`config.mk`:
```
export PLATFORM = ihp-sg13g2
export DESIGN_NAME = uart_tx_fifo
export DESIGN_NICKNAME = d
export VERILOG_FILES = /design/src/rtl/uart_tx_fifo.sv
export SDC_FILE = /design/constraint.sdc
export NUM_CORES = 1
export LEC_CHECK = 0
export BUFFER_PORTS_ARGS = -buffer_cell sg13g2_buf_2
export CORE_MARGIN = 20
export CORE_UTILIZATION = 55
export CTS_CLUSTER_SIZE = 5
export DETAILED_ROUTE_END_ITERATION = 7
export MAX_ROUTING_LAYER = Metal4
export PLACE_DENSITY = 0.81
export SYNTH_ARGS = -nofsm -noshare
export SYNTH_HDL_FRONTEND = slang
export SYNTH_SLANG_ARGS = --single-unit
```
`constraint.sdc`:
```
create_clock -name clock -period 1.4 [get_ports clock]
set_input_delay 0.14 -clock clock [delete_from_list [all_inputs] [get_ports clock]]
set_output_delay 0.14 -clock clock [all_outputs]
set_load 0.02 [all_outputs]
```
`src/rtl/uart_tx_fifo.sv`:
```
// UART 8N1 transmitter fed by a synchronous FIFO, draining frames back-to-back.
// Define UART_TX_PARITY_EN for an even-parity bit and a two-bit stop phase.
module uart_tx_fifo #(
    parameter int CLKS_PER_BIT = 10416,
    parameter int ADDR_W       = 4
) (
    input  logic              clock,
    input  logic              reset,
    input  logic [7:0]        in_data,
    input  logic              in_valid,
    output logic              in_ready,
    output logic              tx,
    output logic              busy,
    output logic [ADDR_W:0]   fifo_count
);

    localparam int DEPTH = 1 << ADDR_W;
    localparam int CNT_W = $clog2(CLKS_PER_BIT);

    localparam logic [CNT_W-1:0]  CNT_MAX = CNT_W'(CLKS_PER_BIT - 1);
    localparam logic [ADDR_W:0]   FULL    = (ADDR_W + 1)'(DEPTH);
    localparam logic [ADDR_W-1:0] PTR_ONE = ADDR_W'(1);
    localparam logic [ADDR_W:0]   CNT_ONE = (ADDR_W + 1)'(1);

    localparam logic [2:0] S_IDLE   = 3'd0;
    localparam logic [2:0] S_START  = 3'd1;
    localparam logic [2:0] S_DATA   = 3'd2;
`ifdef UART_TX_PARITY_EN
    localparam logic [2:0] S_PARITY = 3'd3;
`endif
    localparam logic [2:0] S_STOP   = 3'd4;

    logic [7:0]        mem_q [DEPTH];
    logic [ADDR_W-1:0] wr_ptr_q, wr_ptr_d;
    logic [ADDR_W-1:0] rd_ptr_q, rd_ptr_d;
    logic [ADDR_W:0]   count_q, count_d;

    logic [2:0]        state_q, state_d;
    logic [CNT_W-1:0]  cnt_q, cnt_d;
    logic [2:0]        bit_idx_q, bit_idx_d;
    logic [7:0]        shift_q, shift_d;
    logic              tx_q, tx_d;
`ifdef UART_TX_PARITY_EN
    logic              parity_q, parity_d;
`endif

    logic       push;
    logic       pop;
    logic       last;
    logic       stop_done;
    logic [7:0] head;

    assign in_ready   = (count_q != FULL);
    assign push       = in_valid && in_ready;
    assign head       = mem_q[rd_ptr_q];
    assign last       = (cnt_q == CNT_MAX);
    assign tx         = tx_q;
    assign busy       = (state_q != S_IDLE) || (count_q != '0);
    assign fifo_count = count_q;

`ifdef UART_TX_PARITY_EN
    // Second stop bit is tracked in bit_idx so the stop phase spans two bits.
    assign stop_done = bit_idx_q[0];
`else
    assign stop_done = 1'b1;
`endif

    // FIFO storage: written on accepted push; flushed only by pointer reset.
    always_ff @(posedge clock) begin
        if (push) begin
            mem_q[wr_ptr_q] <= in_data;
        end
    end

    // FIFO pointer and occupancy update from push/pop strobes.
    always_comb begin
        wr_ptr_d = wr_ptr_q;
        rd_ptr_d = rd_ptr_q;
        count_d  = count_q;
        if (push) begin
            wr_ptr_d = wr_ptr_q + PTR_ONE;
        end
        if (pop) begin
            rd_ptr_d = rd_ptr_q + PTR_ONE;
        end
        case ({push, pop})
            2'b10:   count_d = count_q + CNT_ONE;
            2'b01:   count_d = count_q - CNT_ONE;
            default: count_d = count_q;
        endcase
    end

    // Serializer FSM: start, 8 data bits LSB first, [parity], stop.
    always_comb begin
        state_d   = state_q;
        cnt_d     = last ? '0 : cnt_q + 1'b1;
        bit_idx_d = bit_idx_q;
        shift_d   = shift_q;
        tx_d      = tx_q;
        pop       = 1'b0;
`ifdef UART_TX_PARITY_EN
        parity_d  = parity_q;
`endif
        case (state_q)
            S_IDLE: begin
                cnt_d = '0;
                tx_d  = 1'b1;
                if (count_q != '0) begin
                    pop     = 1'b1;
                    shift_d = head;
                    tx_d    = 1'b0;
                    state_d = S_START;
`ifdef UART_TX_PARITY_EN
                    parity_d = ^head;
`endif
                end
            end
            S_START: begin
                if (last) begin
                    tx_d      = shift_q[0];
                    bit_idx_d = 3'd0;
                    state_d   = S_DATA;
                end
            end
            S_DATA: begin
                if (last) begin
                    if (bit_idx_q == 3'd7) begin
                        bit_idx_d = 3'd0;
`ifdef UART_TX_PARITY_EN
                        tx_d    = parity_q;
                        state_d = S_PARITY;
`else
                        tx_d    = 1'b1;
                        state_d = S_STOP;
`endif
                    end else begin
                        bit_idx_d = bit_idx_q + 3'd1;
                        shift_d   = {1'b0, shift_q[7:1]};
                        tx_d      = shift_q[1];
                    end
                end
            end
`ifdef UART_TX_PARITY_EN
            S_PARITY: begin
                if (last) begin
                    tx_d      = 1'b1;
                    bit_idx_d = 3'd0;
                    state_d   = S_STOP;
                end
            end
`endif
            S_STOP: begin
                if (last && !stop_done) begin
                    bit_idx_d = bit_idx_q + 3'd1;
                end else if (last) begin
                    bit_idx_d = 3'd0;
                    if (count_q != '0) begin
                        pop     = 1'b1;
                        shift_d = head;
                        tx_d    = 1'b0;
                        state_d = S_START;
`ifdef UART_TX_PARITY_EN
                        parity_d = ^head;
`endif
                    end else begin
                        tx_d    = 1'b1;
                        state_d = S_IDLE;
                    end
                end
            end
            default: begin
                tx_d    = 1'b1;
                cnt_d   = '0;
                state_d = S_IDLE;
            end
        endcase
    end

    // State registers with synchronous reset; reset also flushes the FIFO.
    always_ff @(posedge clock) begin
        if (reset) begin
            wr_ptr_q  <= '0;
            rd_ptr_q  <= '0;
            count_q   <= '0;
            state_q   <= S_IDLE;
            cnt_q     <= '0;
            bit_idx_q <= '0;
            shift_q   <= '0;
            tx_q      <= 1'b1;
`ifdef UART_TX_PARITY_EN
            parity_q  <= 1'b0;
`endif
        end else begin
            wr_ptr_q  <= wr_ptr_d;
            rd_ptr_q  <= rd_ptr_d;
            count_q   <= count_d;
            state_q   <= state_d;
            cnt_q     <= cnt_d;
            bit_idx_q <= bit_idx_d;
            shift_q   <= shift_d;
            tx_q      <= tx_d;
`ifdef UART_TX_PARITY_EN
            parity_q  <= parity_d;
`endif
        end
    end

endmodule

```
==> flow_summary.toml, run 1 <==
[critical_path]
crit_type = "flip-flop to output pin"
worstSetupStartpointType = "flip-flop"
end_kind = "output pin"
critPathRequiredTime_ns = 1.26
worstPathCellList = "nor4_2 -> buf_1 -> nor2b_2 -> buf_8 -> nand3_1 -> buf_2"
crit_path_max_incr_delay_ns = 0.18
slowest_stage = "dfrbpq_1"
worst-path-max-fanout = 2
arrival_ns = 1.24

[global_route]
grt_first_pass_wirelength_mm = 40.05
top_usage_layer = "Metal2"
metal4_usage_pct = 0
track_usage_pct = 11.21
grt_pass1_vias = 6063
gr-total-overflow = 0
antenna_found_initial = 0
grt_use_metal3_pct = 12.33
grt_max_degree = 17
metal2_usage_pct = 20.98

[synth]
syn_area_sq_mm = 0.01545
yosysWarnings = 1
synth_ff_type = "dfrbpq_1"
synth_area_per_cell_sq_um = 21.43
synth.distinct_cells = 36
synth_top_area_cell = "dfrbpq_1"
yosysSeqAreaShare_pct = 55.17
synth_top_area_share_pct = 55.17
synth_cells = 721
synthTopCellsByArea = "dfrbpq_1 (55%), mux2_1 (19%), mux4_1 (3.7%)"
synth-seq-cells = 174

[power_and_ir_drop]
power_leakage_uw = 0.6440
power_uw = 16490
p_per_area_mw_per_mm2 = 863.7
ir_drop_mv = 8.982

[placed_design]
place_ws_ns = -0.03817
io_buffer_count = 18
place_hpwl_mm = 18.50
place.gp.congestion = 0.5673
dp_cells = 935

[floorplan]
pin_count = 19
fp-row-count = 43
die_h_um = 207.6
initial_core_util_pct = 56.90
die_area_sq_mm = 0.04310
tap-cell-count = 0
core_area_sq_mm = 0.02715
die_width_um = 207.6

[run_status]
violations = "fanout limit"
status = "finished, violations left"

[detailed_routing]
drc = 0
ant_nets = 0
num_vias = 5754
dr.first_iter.drc_count = 243
wl_mm = 25.72
drt_pass1_iterations = 4
wl_per_cell_um = 25.12
routed_via_density = 5.619

[timing]
max_freq_ghz = 0.7254
skew_ns = 0.005003
setup_viol = 0
final.setup.worst_slack_ns = 0.02145
drv_fanout = 1
finalCritPeriodShare_pct = 98.47
tns_ns = 0
worst_pin_slew_ns = 0.2676
relSlewSlack_pct = 89.33
grt_setup_unrepaired = "yes"
fin_crit_ns = 1.379
hold_viol_final = 0
drv_slew = 0

[finish]
antennaDiodeCount = 0
final_common_cell = "tiehi"
layout-drive-gt1-share_pct = 12.11
stdcell_count = 1024
mostFrequentLayoutCells = "tiehi (174), dfrbpq_1 (171), mux2_1 (159)"
syn_to_final_growth_pct = 23.59
final_core_util_pct = 70.33
fin_nets = 1023

[clock_network]
cts-htree-levels = 5
clock_latency_ns = 0.37
cts_buffers = 49
cts_tree = "done"
clkTransAtPathRegs_ns = 0.02
cts_max_path_buffers = 3
root_buffer = "buf_8"
clock_sinks = 174

[min_path]
min_path_type = "input pin to flip-flop"

[job]
cap_viol_max_count = 0
-- state kept, by name, summed over array words and instances (netlist names), named ones only --
register	count
state_q	3
bit_idx_q	3
mem_q	128
shift_q	8
fifo_count	5
wr_ptr_q	4
tx	1
cnt_q	14
rd_ptr_q	4
-- power breakdown --
part | switching, uW | internal (uW)
Combinational | 1500 | 1760
Sequential | 311 | 7880
Clock | 1620 | 3420
-- synthesized netlist by cell type, types with 2 or more instances --
library cell and n:
a21oi_1 17, a221oi_1 3, a22oi_1 12, and2_1 13, and3_1 2, and4_1 3, buf_1 40, buf_2 22
buf_4 4, buf_8 3, dfrbpq_1 174, inv_1 12, mux2_1 159, mux4_1 15, nand2_1 30, nand2b_1 16
nand3_1 16, nand4_1 10, nor2_1 57, nor2b_1 20, nor2b_2 2, nor3_1 13, nor4_1 3, nor4_2 2
o21ai_1 33, or2_1 4, or3_1 2, or4_1 5, xnor2_1 12, xor2_1 11
-- cell families (layout without fill, tap and decap cells) --
family	after synthesis	after routing	share of synthesized area (%)
xor gates and xnor gates	23	23	2.161
muxes	174	174	22.37
and+or+nand+nor	202	202	11.66
buffers and inverters	81	211	4.428
AOI/OAI and AO/OA	66	66	4.155
DFF	174	174	55.17
other	1	174	0.04698
-- area by class of cell --
type | instances | area, sq um
flip-flops and latches | 174 | 8529
fillers | 1150 | 8056
multi-input cells | 465 | 6292
clock buffers | 49 | 1504
repair buffers | 136 | 1364
tie cells | 174 | 1263
clock inverters | 14 | 76.20
inverters | 12 | 65.32
-- critical path: cells and delay by family (launching register included) --
family | cells | cell delay [ns]
and+or+nand+nor | 3 | 0.38
buffers and inverters | 3 | 0.31
DFF | 1 | 0.18
-- metal layers --
metal | up-vias | wire, um
Metal2 | 2595 | 14690
Metal5 | - | 0
Metal1 | 3085 | -
Metal4 | 0 | 290
Metal3 | 74 | 10740
-- final timing paths --
check | slack (ns) | from | cells past startpoint | to
worst max-delay path | 0.02 | fifo_count[0] | 6 | busy
worst min-delay path | 0.15 | in_valid | 4 | fifo_count[2]
worst max register to register | 0.03 | fifo_count[0] | 8 | fifo_count[4]
worst min register to register | 0.29 | shift_q[2] | 2 | shift_q[2]
-- repair_timing --
item,4_1_cts,5_1_grt
setup endpoints to repair,14,112
pin swaps,4,16
hold buffers,6,2
gates resized for setup,5,22
hold endpoints to repair,9,4
setup buffers,2,16
-- stage by stage --
step | cell area, sq um | hold slack [ns]
final | 19090 | 0.1490
after global routing | 19090 | 0.1380
after CTS | 18850 | 0.0002683
after detailed placement | 17140 | 0.2807
after global placement | 17140 | 0.2741
after floorplan | 16710 | 0.2631
(Power assumes the default switching activity.)
==> run 2: changes to the inputs <==
- RECOVER_POWER: default -> 100
==> run 2 against run 1 <==
- the run still ends with fanout limit unresolved
- final area down 0.37%
- combinational power barely moved
- non-clock buffer count stayed put
- sequential share of layout area rose by 0.16 points
- maximum frequency down 0.23%
- setup slack worse by 0.0032 ns
- first-iteration DRC count increased by 3.7%
- count of clock-buffer cells in the layout stayed put
- sequential power about the same
- critical endpoint is now bit_idx_q[0]
- largest power group unchanged
==> flow_summary.toml, run 2 (synthesis gave the netlist of run 1 again) <==
[global_route]
track_usage_pct = 11.21
grt_max_degree = 17
gr-total-overflow = 0
antenna_found_initial = 0
grt_first_pass_wirelength_mm = 40.05
grt_pass1_vias = 6063

[clock_network]
clock_sinks = 174
cts_tree = "done"
clkTransAtPathRegs_ns = 0.03
cts_buffers = 49
cts_max_path_buffers = 3
root_buffer = "buf_8"
clock_latency_ns = 0.37
cts-htree-levels = 5

[floorplan]
pin_count = 19
die_width_um = 207.6
initial_core_util_pct = 56.90
die_h_um = 207.6
die_area_sq_mm = 0.04310
core_area_sq_mm = 0.02715
tap-cell-count = 0
fp-row-count = 43

[finish]
largest_reg_flops = 128
top_regs = "mem_q x128, cnt_q x14, shift_q x8"
syn_to_final_growth_pct = 23.14
antennaDiodeCount = 0
regMostFlops = "mem_q"
final_core_util_pct = 70.07
fin_nets = 1023
stdcell_count = 1024
layout-drive-gt1-share_pct = 11.04
nFillCells = 1162
mostFrequentLayoutCells = "tiehi (174), dfrbpq_1 (172), mux2_1 (159)"
final_common_cell = "tiehi"

[critical_path]
crit_path_start = "cnt_q[3]"
critPathRequiredTime_ns = 1.66
worst-path-max-fanout = 6
end_kind = "flip-flop"
crit_type = "flip-flop to flip-flop"
r2r_cells = 8
worstSetupStartpointType = "flip-flop"
r2r_end = "bit_idx_q[0]"
arrival_ns = 1.64
timing.rr.start = "cnt_q[3]"
crit_end = "bit_idx_q[0]"
regToRegSetupSlack_ns = 0.02

[power_and_ir_drop]
p_switching_uw = 3419
power.share.combinational_pct = 19.6
switching_share_pct = 20.77
clkPwrFrac_pct = 30.6
p_per_area_mw_per_mm2 = 865.1
ir_drop_mv = 9.049
p_seq_share_pct = 49.8
internal_power_uw = 13040
power_leakage_uw = 0.6452

[timing]
fin_crit_ns = 1.382
worst_pin_slew_ns = 0.2653
setup_viol = 0
drv_fanout = 1
skew_ns = 0.006913
max_freq_ghz = 0.7237
grt_setup_unrepaired = "yes"
drv_slew = 0
hold_viol_final = 0
relSlewSlack_pct = 89.42
finalCritPeriodShare_pct = 98.70

[detailed_routing]
num_vias = 5766
dr.first_iter.drc_count = 252
drt_pass1_iterations = 4
wl_per_cell_um = 25.07
ant_nets = 0
wl_mm = 25.67
drc = 0
routed_via_density = 5.631

[min_path]
hold_path_depth = 4
min_path_type = "input pin to flip-flop"

[placed_design]
dp_cells = 935
place_hpwl_mm = 18.50
place.gp.congestion = 0.5673
io_buffer_count = 18

[run_status]
violations = "fanout limit"
status = "finished, violations left"

[job]
cap_viol_max_count = 0
run 2: worst min path at each step:
stage | start | to | slack (ns)
6_report | in_valid | fifo_count[2] | 0.15
5_1_grt | in_data[6] | mem_q[1][6] | 0.14
4_1_cts | in_data[3] | mem_q[6][3] | 0.0003
3_5_place_dp | shift_q[7] | shift_q[7] | 0.28
3_3_place_gp | shift_q[7] | shift_q[7] | 0.27
2_1_floorplan | shift_q[4] | shift_q[4] | 0.26
run 2: what timing repair did:
item	CTS	global route
pin swaps	4	16
hold endpoints to repair	9	4
gates resized for setup	5	22
setup buffers	2	16
setup endpoints to repair	14	112
hold buffers	6	2
run 2: area by class of cell:
type                            count  area, sq um  area share [%]
Inverter                           12        65.32          0.3433
Timing Repair Buffer              136         1305           6.857
Clock buffer                       49         1504           7.907
Sequential cell                   174         8528           44.83
Tie cell                          174         1263           6.638
Multi-Input combinational cell    465         6283           33.03
Clock inverter                     14        76.20          0.4006
run 2: power by group through the flow:
stage	clock (uW)	sequential, uW	combinational (uW)
final	5040	8190	3230
after global routing	5290	8240	3530
after CTS	5080	8190	3130
after detailed placement	0	8240	3050
after global placement	0	8210	2990
after floorplan	0	8190	2270
run 2: worst max-delay path, stage by stage, from the launching register on:
cell and delay [ns]:
dfrbpq_1 0.19, and4_1 0.17, buf_2 0.10, and4_1 0.18, nand2_1 0.16, buf_1 0.12, nand2b_2 0.13, mux2_1 0.13
and2_1 0.07
run 2: per-stage QoR:
stage               power [uW]  hold WS [ns]  setup WS, ns  area (sq um)  setup TNS (ns)
finish                   16460        0.1529       0.01825         19020               0
global route             17060        0.1380      -0.08990         19020          -2.316
CTS                      16390     0.0002683      -0.01900         18850        -0.01900
detailed placement       11290        0.2807      -0.03817         17140        -0.03817
global placement         11210        0.2741       0.02467         17140               0
floorplan                10450        0.2631      0.008245         16710               0
run 2: per-layer routing:
layer	wire, um	vias up	track usage, %
Metal5	0	-	-
Metal4	572	0	0
Metal3	10750	80	12.33
Metal2	14350	2599	20.98
Metal1	-	3087	-
==> run 3: changes to the inputs <==
- ABC_AREA: default -> 1
- CAP_MARGIN: default -> 40
- PLACE_DENSITY: 0.81 -> 0.82
==> run 3 against run 2 <==
- the run ends with fanout limit, setup timing unresolved
- die area fell by 0.18%
- sequential share of layout area is 1.9 points lower
- critical path depth grew 5
- global-route usage rose by 1.9 points
- first-iteration DRC count rose by 110%
- non-clock buffer count up 66
- combinational power decreased by 5%
- largest cell class unchanged
- highest routed layer unchanged
==> flow_summary.toml, run 3 <==
[floorplan]
die_width_um = 207.4
die_h_um = 207.4
tap-cell-count = 0
initial_core_util_pct = 56.78
fp-row-count = 43
die_area_sq_mm = 0.04302
core_area_sq_mm = 0.02715
pin_count = 19

[finish]
antennaDiodeCount = 0
final_common_cell = "o21ai_1"
syn_to_final_growth_pct = 29.08
fin_nets = 1369
largest_reg_flops = 128
top_regs = "mem_q x128, cnt_q x14, shift_q x8"
nFillCells = 1123
fin_area_sq_mm = 0.01990
final_core_util_pct = 73.29
regMostFlops = "mem_q"
layout-drive-gt1-share_pct = 15.33
mostFrequentLayoutCells = "o21ai_1 (186), tiehi (174), dfrbpq_1 (165)"

[timing]
drv_fanout = 1
worst_hold_slack_ns = 0.03317
drv_slew = 0
hold_viol_final = 0
final.setup.worst_slack_ns = -0.1040
fin_crit_ns = 1.504
finalCritPeriodShare_pct = 107.4
max_freq_ghz = 0.6649
skew_ns = 0.01023
grt_setup_unrepaired = "yes"
setup_viol = 33
relSlewSlack_pct = 88.41
worst_pin_slew_ns = 0.2906

[clock_network]
clkTransAtPathRegs_ns = 0.03
clock_sinks = 174
root_buffer = "buf_8"
cts_tree = "done"
clock_latency_ns = 0.37
cts_buffers = 49
cts-htree-levels = 5
cts_max_path_buffers = 3

[power_and_ir_drop]
p_switching_uw = 3768
p_per_area_mw_per_mm2 = 813.7
ir_drop_mv = 16.49
power.share.combinational_pct = 19.0
internal_power_uw = 12420
power_uw = 16190
clkPwrFrac_pct = 31.2
switching_share_pct = 23.27
power_leakage_uw = 0.6050
p_seq_share_pct = 49.8

[global_route]
grt_pass1_vias = 7549
grt_first_pass_wirelength_mm = 47.48
metal4_usage_pct = 0.3655
metal2_usage_pct = 24.16
top_usage_layer = "Metal2"
grt_use_metal3_pct = 14.37
track_usage_pct = 13.09
grt_max_degree = 17
gr-total-overflow = 0
antenna_found_initial = 0

[synth]
syn_area_sq_mm = 0.01542
synth_area_per_cell_sq_um = 15.56
yosysWarnings = 1
synth-seq-cells = 174
synth_top_area_share_pct = 55.30
synthTopCellsByArea = "dfrbpq_1 (55%), o21ai_1 (11%), nand2_1 (7.5%)"
yosysMostFrequentCell = "o21ai_1"
yosysSeqAreaShare_pct = 55.30
synth_ff_type = "dfrbpq_1"
ys_top_cells_by_count = "o21ai_1 (186), dfrbpq_1 (174), nand2_1 (160)"
synth_top_area_cell = "dfrbpq_1"
synth.distinct_cells = 32
synth_cells = 991

[detailed_routing]
routed_via_density = 5.856
dr.first_iter.drc_count = 525
drt_pass1_iterations = 4
num_vias = 8023
wl_mm = 32.21
ant_nets = 0
drc = 0
wl_per_cell_um = 23.51

[min_path]
hold_start = "in_data[7]"
min_path_type = "input pin to flip-flop"

[critical_path]
end_kind = "flip-flop"
worst-path-max-fanout = 8
regToRegSetupSlack_ns = -0.10
path_delay_family = "simple AND/OR/NAND/NOR gates"
critPathRequiredTime_ns = 1.66
crit_type = "flip-flop to flip-flop"
crit_path_start = "fifo_count[1]"
slowest_stage = "dfrbpq_1"
arrival_ns = 1.76
worstSetupStartpointType = "flip-flop"
crit_path_max_incr_delay_ns = 0.20
timing.rr.start = "fifo_count[1]"
cp_common_cell = "nand2_2"
worstPathCellList = "inv_2 -> nand2_2 -> nor3_1 -> nand2_2 -> nand2_2 -> nand3_1 -> buf_4 -> nor2_2 -> a21oi_2 -> o21ai_1 -> nand2_1 -> nand2_1 -> nor2_1"
critical_path_buf_inv_count = 2

[placed_design]
dpl-instance-area_sq_mm = 0.01747
io_buffer_count = 18
place.gp.congestion = 0.5968
place_hpwl_mm = 21.25

[run_status]
status = "finished, violations left"
violations = "fanout limit, setup timing"

[job]
cap_viol_max_count = 0
==> run 3: per-stage QoR <==
step                      std cells  setup TNS [ns]  worst slack (ns)
after floorplan                1164               0           0.08218
after global placement         1253               0           0.04625
after detailed placement       1254         -0.6178           -0.1367
after CTS                      1324               0         0.0001672
after global routing           1370          -6.436           -0.1885
final                          1370          -1.092           -0.1040
==> run 3: worst paths after layout <==
path,to,depth (start not counted)
setup reg to reg,fifo_count[3],13
hold reg to reg,mem_q[10][4],2
setup / recovery,fifo_count[3],13
hold / removal,mem_q[9][7],3
==> run 3: repair_timing <==
| item | CTS | global route |
|---|---|---|
| hold buffers | 3 | 0 |
| gates resized for setup | 22 | 67 |
| hold endpoints to repair | 5 | 0 |
| setup endpoints to repair | 13 | 89 |
| pin swaps | 7 | 40 |
| setup buffers | 4 | 46 |
==> run 3: cell families after synthesis <==
group,synth area share (%)
muxes,0.2354
other,0.04708
buffers and inverters,6.709
AOI/OAI and AO/OA,15.80
xor gates and xnor gates,0.2825
and+or+nand+nor,21.63
DFF,55.30
==> run 3: tightest hold or removal path: cells and delay by family <==
family | cells | cell delay, ns
buffers and inverters | 2 | 0.15
AOI/OAI and AO/OA | 1 | 0.08
==> run 3: area by class of cell <==
cell class,count,area (sq um),share of cell area [%]
Sequential cell,174,8540,42.92
Multi-Input combinational cell,671,6009,30.20
Clock inverter,14,76.20,0.3830
Timing Repair Buffer,202,1990,10.00
Tie cell,174,1263,6.346
Clock buffer,49,1504,7.559
Inverter,86,515.3,2.590
==> run 3: layer usage <==
layer,up-vias,wire length [um],part of all wire [%]
Metal5,-,0,0
Metal4,0,2417,7.5
Metal3,412,12920,40
Metal2,3634,16870,52
Metal1,3977,-,-
==> run 3: power groups by stage <==
| stage | sequential [uW] | clock (uW) | combinational [uW] |
|---|---|---|---|
| 2_1_floorplan | 8020 | 0 | 1790 |
| 3_3_place_gp | 8060 | 0 | 2450 |
| 3_5_place_dp | 8070 | 0 | 2520 |
| 4_1_cts | 8040 | 5060 | 2630 |
| 5_1_grt | 8110 | 5310 | 3380 |
| 6_report | 8060 | 5050 | 3080 |
